File: src/rtl/mem_ctrl.sv
// Byte-serial RAM controller arbitrating ICache word fetches and LSB loads/stores.
// Reads stream one address per cycle; flags and data are registered one-cycle pulses.
module mem_ctrl (
  input  logic        i_clk,
  input  logic        i_rst,
  input  logic        i_rdy,
  input  logic [7:0]  i_mem_din,
  output logic [7:0]  o_mem_dout,
  output logic [31:0] o_mem_a,
  output logic        o_mem_wr,
  input  logic        i_io_buffer_full,
  input  logic        i_jp_wrong,
  input  logic        i_ic_req,
  input  logic [31:0] i_ic_addr,
  output logic        o_ic_flag,
  output logic [31:0] o_ic_data,
  input  logic        i_lsb_req,
  input  logic        i_lsb_wr,
  input  logic [1:0]  i_lsb_len,
  input  logic [31:0] i_lsb_addr,
  input  logic [31:0] i_lsb_wdata,
  output logic        o_lsb_flag,
  output logic [31:0] o_lsb_rdata
);

  typedef enum logic [1:0] {StIdle, StIcRead, StLsRead, StLsWrite} state_e;
  localparam logic GrantIc  = 1'b0;
  localparam logic GrantLsb = 1'b1;

  state_e      r_state, w_state_next;
  logic [2:0]  r_cnt;
  logic [1:0]  r_last;
  logic [31:0] r_addr, r_wdata, r_data;
  logic        r_last_grant, r_ic_flag, r_lsb_flag, r_lsb_flag_rd;
  logic [31:0] r_ic_data, r_lsb_rdata;
  logic        r_rdy_prev;
  logic [7:0]  r_din_hold;

  logic        w_idle, w_reading, w_accept, w_grant_lsb, w_stall, w_rd_done, w_wr_done;
  logic [1:0]  w_lsb_last;
  logic [31:0] w_cur_a, w_rd_data;
  logic [7:0]  w_din;

  assign w_idle      = (r_state == StIdle);
  assign w_reading   = (r_state == StIcRead) || (r_state == StLsRead);
  assign w_accept    = w_idle && i_rdy && !i_jp_wrong && !r_ic_flag && !r_lsb_flag &&
                       (i_ic_req || i_lsb_req);
  assign w_grant_lsb = i_lsb_req && (!i_ic_req || (r_last_grant == GrantIc));
  assign w_lsb_last  = (i_lsb_len == 2'b00) ? 2'd0 : (i_lsb_len == 2'b01) ? 2'd1 : 2'd3;
  assign w_cur_a     = r_addr + {29'd0, r_cnt};
  assign w_stall     = (r_state == StLsWrite) && (w_cur_a[17:16] == 2'b11) && i_io_buffer_full;
  assign w_rd_done   = w_reading && (r_cnt == ({1'b0, r_last} + 3'd1));
  assign w_wr_done   = (r_state == StLsWrite) && !w_stall && (r_cnt == {1'b0, r_last});

  // The RAM keeps running while rdy is low, so the byte answering the last active address
  // is parked in r_din_hold and replayed on the first active cycle.
  assign w_din = r_rdy_prev ? i_mem_din : r_din_hold;

  always_comb begin
    w_rd_data = r_data;
    for (int i = 0; i < 4; i++) begin
      if (r_cnt == 3'(i + 1)) w_rd_data[8*i +: 8] = w_din;
    end
  end

  always_ff @(posedge i_clk) begin
    if (i_rst)      r_state <= StIdle;
    else if (i_rdy) r_state <= w_state_next;
  end

  always_comb begin
    w_state_next = r_state;
    case (r_state)
      StIdle: begin
        if (w_accept) begin
          w_state_next = w_grant_lsb ? (i_lsb_wr ? StLsWrite : StLsRead) : StIcRead;
        end
      end
      StIcRead, StLsRead: if (i_jp_wrong || w_rd_done) w_state_next = StIdle;
      StLsWrite:          if (w_wr_done) w_state_next = StIdle;
      default:            w_state_next = StIdle;
    endcase
  end

  always_comb begin
    o_mem_a    = 32'd0;
    o_mem_dout = 8'd0;
    o_mem_wr   = 1'b0;
    if (!w_idle) o_mem_a = w_cur_a;
    if (r_state == StLsWrite) begin
      o_mem_dout = r_wdata[{r_cnt[1:0], 3'b000} +: 8];
      o_mem_wr   = i_rdy && !w_stall;
    end
    o_ic_flag  = r_ic_flag && i_rdy && !i_jp_wrong;
    o_lsb_flag = r_lsb_flag && i_rdy && !(i_jp_wrong && r_lsb_flag_rd);
  end

  assign o_ic_data   = r_ic_data;
  assign o_lsb_rdata = r_lsb_rdata;

  always_ff @(posedge i_clk) begin
    if (i_rst) begin
      r_cnt         <= 3'd0;
      r_last        <= 2'd0;
      r_addr        <= 32'd0;
      r_wdata       <= 32'd0;
      r_data        <= 32'd0;
      r_last_grant  <= GrantIc;
      r_ic_flag     <= 1'b0;
      r_lsb_flag    <= 1'b0;
      r_lsb_flag_rd <= 1'b0;
      r_ic_data     <= 32'd0;
      r_lsb_rdata   <= 32'd0;
    end else if (i_rdy) begin
      r_ic_flag  <= 1'b0;
      r_lsb_flag <= 1'b0;
      case (r_state)
        StIdle: begin
          if (w_accept) begin
            r_cnt        <= 3'd0;
            r_data       <= 32'd0;
            r_last_grant <= w_grant_lsb ? GrantLsb : GrantIc;
            r_addr       <= w_grant_lsb ? i_lsb_addr : i_ic_addr;
            r_last       <= w_grant_lsb ? w_lsb_last : 2'd3;
            r_wdata      <= i_lsb_wdata;
          end
        end
        StIcRead, StLsRead: begin
          if (i_jp_wrong) begin
            r_cnt <= 3'd0;
          end else if (w_rd_done) begin
            r_cnt <= 3'd0;
            if (r_state == StIcRead) begin
              r_ic_flag <= 1'b1;
              r_ic_data <= w_rd_data;
            end else begin
              r_lsb_flag    <= 1'b1;
              r_lsb_flag_rd <= 1'b1;
              r_lsb_rdata   <= w_rd_data;
            end
          end else begin
            r_data <= w_rd_data;
            r_cnt  <= r_cnt + 3'd1;
          end
        end
        StLsWrite: begin
          if (w_wr_done) begin
            r_cnt         <= 3'd0;
            r_lsb_flag    <= 1'b1;
            r_lsb_flag_rd <= 1'b0;
          end else if (!w_stall) begin
            r_cnt <= r_cnt + 3'd1;
          end
        end
        default: r_cnt <= 3'd0;
      endcase
    end
  end

  always_ff @(posedge i_clk) begin
    if (i_rst) begin
      r_rdy_prev <= 1'b0;
      r_din_hold <= 8'd0;
    end else begin
      r_rdy_prev <= i_rdy;
      if (r_rdy_prev && !i_rdy) r_din_hold <= i_mem_din;
    end
  end

endmodule
File: config.mk
export PLATFORM = asap7
export DESIGN_NAME = mem_ctrl
export DESIGN_NICKNAME = d
export VERILOG_FILES = /design/src/rtl/mem_ctrl.sv
export SDC_FILE = /design/constraint.sdc
export NUM_CORES = 1
export LEC_CHECK = 0
export BUFFER_PORTS_ARGS = -buffer_cell BUFx2_ASAP7_75t_R
export CAP_MARGIN = 20
export CORE_MARGIN = 1
export CORE_UTILIZATION = 60
export CORNER = TC
export CTS_BUF_LIST = BUFx8_ASAP7_75t_R
export DETAILED_ROUTE_END_ITERATION = 8
export PLACE_DENSITY = 0.95
export RECOVER_POWER = 25
export SYNTH_ARGS = -nofsm -noshare
export SYNTH_HDL_FRONTEND = slang
export SYNTH_SLANG_ARGS = --single-unit
File: constraint.sdc
# times in ps, capacitances in fF
create_clock -name i_clk -period 825 [get_ports i_clk]
set_input_delay 41.25 -clock i_clk [delete_from_list [all_inputs] [get_ports i_clk]]
set_output_delay 41.25 -clock i_clk [all_outputs]
set_load 10 [all_outputs]
==> flow_metrics.env <==
export IMPL_ys_top_cells_by_area="DFFHQNx1 38%, OA211x2 13%, NAND2x1 9.7%"
export IMPL_maxSlewHeadroom=-0.998
export IMPL_fp_coreArea_um2=224
export IMPL_grt_pass1_vias=9382
export IMPL_arrival_ps=555
export IMPL_synth_cell_types=36
export IMPL_r2r_end="r_data[5]"
export IMPL_fin_crit_sh=0.723
export IMPL_rsz0062_at_grt="false"
export IMPL_dpl_hpwl_mm=1.99
export IMPL_wl_m3_mm=1.34
export IMPL_crit_fanout=43
export IMPL_fin_setup_tns_ps=0
export IMPL_wire_per_inst_um=1.99
export IMPL_peakVddDrop_mv=1.51
export IMPL_wl_m4_um=351
export IMPL_utilization=0.703
export IMPL_drc=0
export IMPL_synth_area_leader_cell="DFFHQNx1"
export IMPL_wl_mm=2.78
export IMPL_num_rows=55
export IMPL_yosysSeqAreaShare=0.383
export IMPL_worstSetupStartpointType="flop"
export IMPL_via_per_inst=7.31
export IMPL_crit_path_end_kind="output port"
export IMPL_grtUsageTotal=0.114
export IMPL_rrSetupSlack_ps=264
export IMPL_slew_violations=112
export IMPL_initial_utilization=0.613
export IMPL_clkSinkCount=180
export IMPL_portBuffers=220
export IMPL_fin_skew_ps=4.87
export IMPL_fp_dieW_um=17.1
export IMPL_overflow=0
export IMPL_numCtsBuffers=17
export IMPL_path_cells="AO211x2 -> AO221x1 -> OR3x1 -> OR3x1 -> OR5x1 -> XOR2x2 -> AND2x4 -> BUFx2"
export IMPL_ys_seq_elements=180
export IMPL_grt_max_degree=114
export IMPL_gp_congestion=0.567
export IMPL_antenna_cells_inserted=0
export IMPL_areaGrowthSynthToFinish_pct=14.7
export IMPL_status="complete, but fails checks"
export IMPL_reg2reg_depth=7
export IMPL_cp_slowest_stage_delay_ps=132
export IMPL_postCtsHoldBufs=1
export IMPL_io_pins=221
export IMPL_finalSetupViolations=0
export IMPL_drtPass1Iterations=4
export IMPL_clk_pin_slew_ps=23
export IMPL_clockRootBuffer="BUFx8"
export IMPL_hold_end="r_wdata[22]"
export IMPL_wl_m2_mm=1.00
export IMPL_p_leak_nw=155
export IMPL_cts_tree="done"
export IMPL_tightestPinTransition_ps=639
export IMPL_min_delay_path_depth=2
export IMPL_place_area_um2=150
export IMPL_hp_start="i_lsb_wdata[22]"
export IMPL_cp_required_ps=784
export IMPL_crit_buf_inv=1
export IMPL_cts_setup_buffers=0
export IMPL_cpMostUsedCell="OR3x1"
export IMPL_fp_dieH_um=17.1
export IMPL_grt_pass1_wl_mm=4.50
export IMPL_synthesis_area_um2=137
export IMPL_cts_resized=0
export IMPL_max_freq_mhz=1680
export IMPL_cts_buffer_depth=2
export IMPL_fill_cells=1108
export IMPL_drtAntennaViolNets=0
export IMPL_synth_nets=1226
export IMPL_yosysWarnings=1
export IMPL_highest_layer="M5"
export IMPL_max_cap_viol_count=1
export IMPL_cp_slowest_cell="DFFHQNx2"
export IMPL_finish_net_count=1393
export IMPL_hold_class="in -> reg"
export IMPL_finalCriticalPeriod_ps=596
export IMPL_drt_iter0_markers=274
export IMPL_syn_avg_cell_area_um2=0.123
export IMPL_vias=10200
export IMPL_fin_area_um2=157
export IMPL_ctsHtreeMaxLevel=4
export IMPL_die_area_um2=293
export IMPL_drive_gt1_frac=0.467
export IMPL_path_class="reg -> out"
export IMPL_final_hold_violation_count=0
export IMPL_synth_top_area_share=0.383
export IMPL_violations="max-capacitance violations, max-slew violations"
export IMPL_path_delay_family="simple AND/OR/NAND/NOR gates"
export IMPL_power_density_nw_per_um2=3630
export IMPL_syn_inst=1111
export IMPL_r2r_start="r_state[1]"
export IMPL_clock_latency_ps=65
==> worst register-to-register path: cells and delay by family (launching register included) <==
| family | cells | stage delay (ps) |
|---|---|---|
| AOI/OAI and AO/OA | 2 | 101 |
| xor gates and xnor gates | 1 | 89 |
| buffers and inverters | 1 | 84 |
| DFF | 1 | 90 |
| and+or+nand+nor | 3 | 182 |
==> routing by layer <==
metal / vias up / GRT usage
M6: 0 / 0
M1: 4082 / -
M5: 0 / 0.0290
M3: 651 / 0.218
M7: - / 0
M4: 111 / 0.0518
M2: 5392 / 0.259
==> layout make-up <==
| class | count | area (um^2) | area share |
|---|---|---|---|
| clock buffers | 18 | 3.15 | 0.0200 |
| clock inverters | 14 | 3.03 | 0.0193 |
| inverters | 112 | 4.93 | 0.0313 |
| multi-input cells | 730 | 72.9 | 0.464 |
| flip-flops and latches | 180 | 52.5 | 0.334 |
| well taps | 110 | 3.21 | 0.0204 |
| repair buffers | 237 | 17.5 | 0.111 |
==> through the flow <==
| stage | worst slack, ps | cells | total power, mW | hold WS [ps] |
|---|---|---|---|---|
| floorplan | 407 | 1111 | 0.369 | 51.9 |
| global placement | 282 | 1357 | 0.382 | 58.1 |
| detailed placement | 272 | 1357 | 0.383 | 58.3 |
| CTS | 233 | 1390 | 0.569 | 3.14 |
| global route | 216 | 1401 | 0.584 | 0.713 |
| finish | 229 | 1401 | 0.571 | 3.79 |
==> Yosys cell counts, drive strengths merged <==
cell type and count:
AO32 3, NAND3 1, NOR2 50, XOR2 8, FA 1, AND3 58, OA21 49, OA211 158
OAI21 13, INV 112, AO21 53, AND4 4, OA22 1, OA31 2, DFFHQN 180, NAND2 152
BUF 89, OR5 3, AND5 1, OR3 21, NOR3 3, AO221 3, AO22 1, AO211 1
AOI211 2, OR2 25, OR4 10, AOI21 21, AND2 80, XNOR2 6
==> cells in the final DEF, fill, tap and decap left out, drive strengths merged <==
| master | synthesis | final |
|---|---|---|
| BUF | 89 | 255 |
| DFFHQN | 180 | 180 |
| OA211 | 158 | 158 |
| NAND2 | 152 | 152 |
| INV | 112 | 119 |
| AND2 | 80 | 80 |
| AND3 | 58 | 58 |
| AO21 | 53 | 53 |
| NOR2 | 50 | 50 |
| OA21 | 49 | 49 |
| OR2 | 25 | 25 |
| AOI21 | 21 | 21 |
| OR3 | 21 | 21 |
| OAI21 | 13 | 13 |
| OR4 | 10 | 10 |
| XOR2 | 8 | 8 |
| CKINVDC | 0 | 7 |
| XNOR2 | 6 | 6 |
| AND4 | 4 | 4 |
| AO221 | 3 | 3 |
| OR5 | 3 | 3 |
| NOR3 | 3 | 3 |
| AO32 | 3 | 3 |
| OA31 | 2 | 2 |
| AOI211 | 2 | 2 |
| AO211 | 1 | 1 |
| OA22 | 1 | 1 |
| AO22 | 1 | 1 |
| NAND3 | 1 | 1 |
| AND5 | 1 | 1 |
| FA | 1 | 1 |
==> sequential cells by signal, indices dropped and copies added (netlist names) <==
register	count
o_ic_data	32
o_lsb_rdata	32
r_addr	32
r_cnt	3
r_data	32
r_din_hold	8
r_ic_flag	1
r_last	2
r_last_grant	1
r_lsb_flag	1
r_lsb_flag_rd	1
r_rdy_prev	1
r_state	2
r_wdata	32
==> worst max path at each step <==
stage | from | depth (start not counted) | endpoint | slack (ps)
2_1_floorplan | r_cnt[1] | 9 | o_mem_a[15] | 407
3_3_place_gp | r_cnt[0] | 8 | r_data[31] | 282
3_5_place_dp | r_cnt[0] | 8 | r_data[31] | 272
4_1_cts | r_cnt[0] | 8 | o_mem_a[31] | 233
5_1_grt | r_cnt[0] | 8 | o_mem_a[31] | 216
6_report | r_cnt[0] | 8 | o_mem_a[31] | 229
==> logic make-up (layout without fill, tap and decap cells) <==
family | count (synthesis) | after routing | synth area share
AOI/OAI and AO/OA | 307 | 307 | 0.249
xor gates and xnor gates | 14 | 14 | 0.0164
adders and majority gates | 1 | 1 | 0.00149
buffers and inverters | 201 | 381 | 0.0853
DFF | 180 | 180 | 0.383
and+or+nand+nor | 408 | 408 | 0.265
==> power by group <==
group          switching, mW  total, mW  internal [mW]
clock                  0.109      0.195         0.0866
sequential            0.0144      0.284          0.269
combinational         0.0446     0.0913         0.0466
total                  0.168      0.571          0.403
Note: power is estimated with default switching activity, not from simulation.
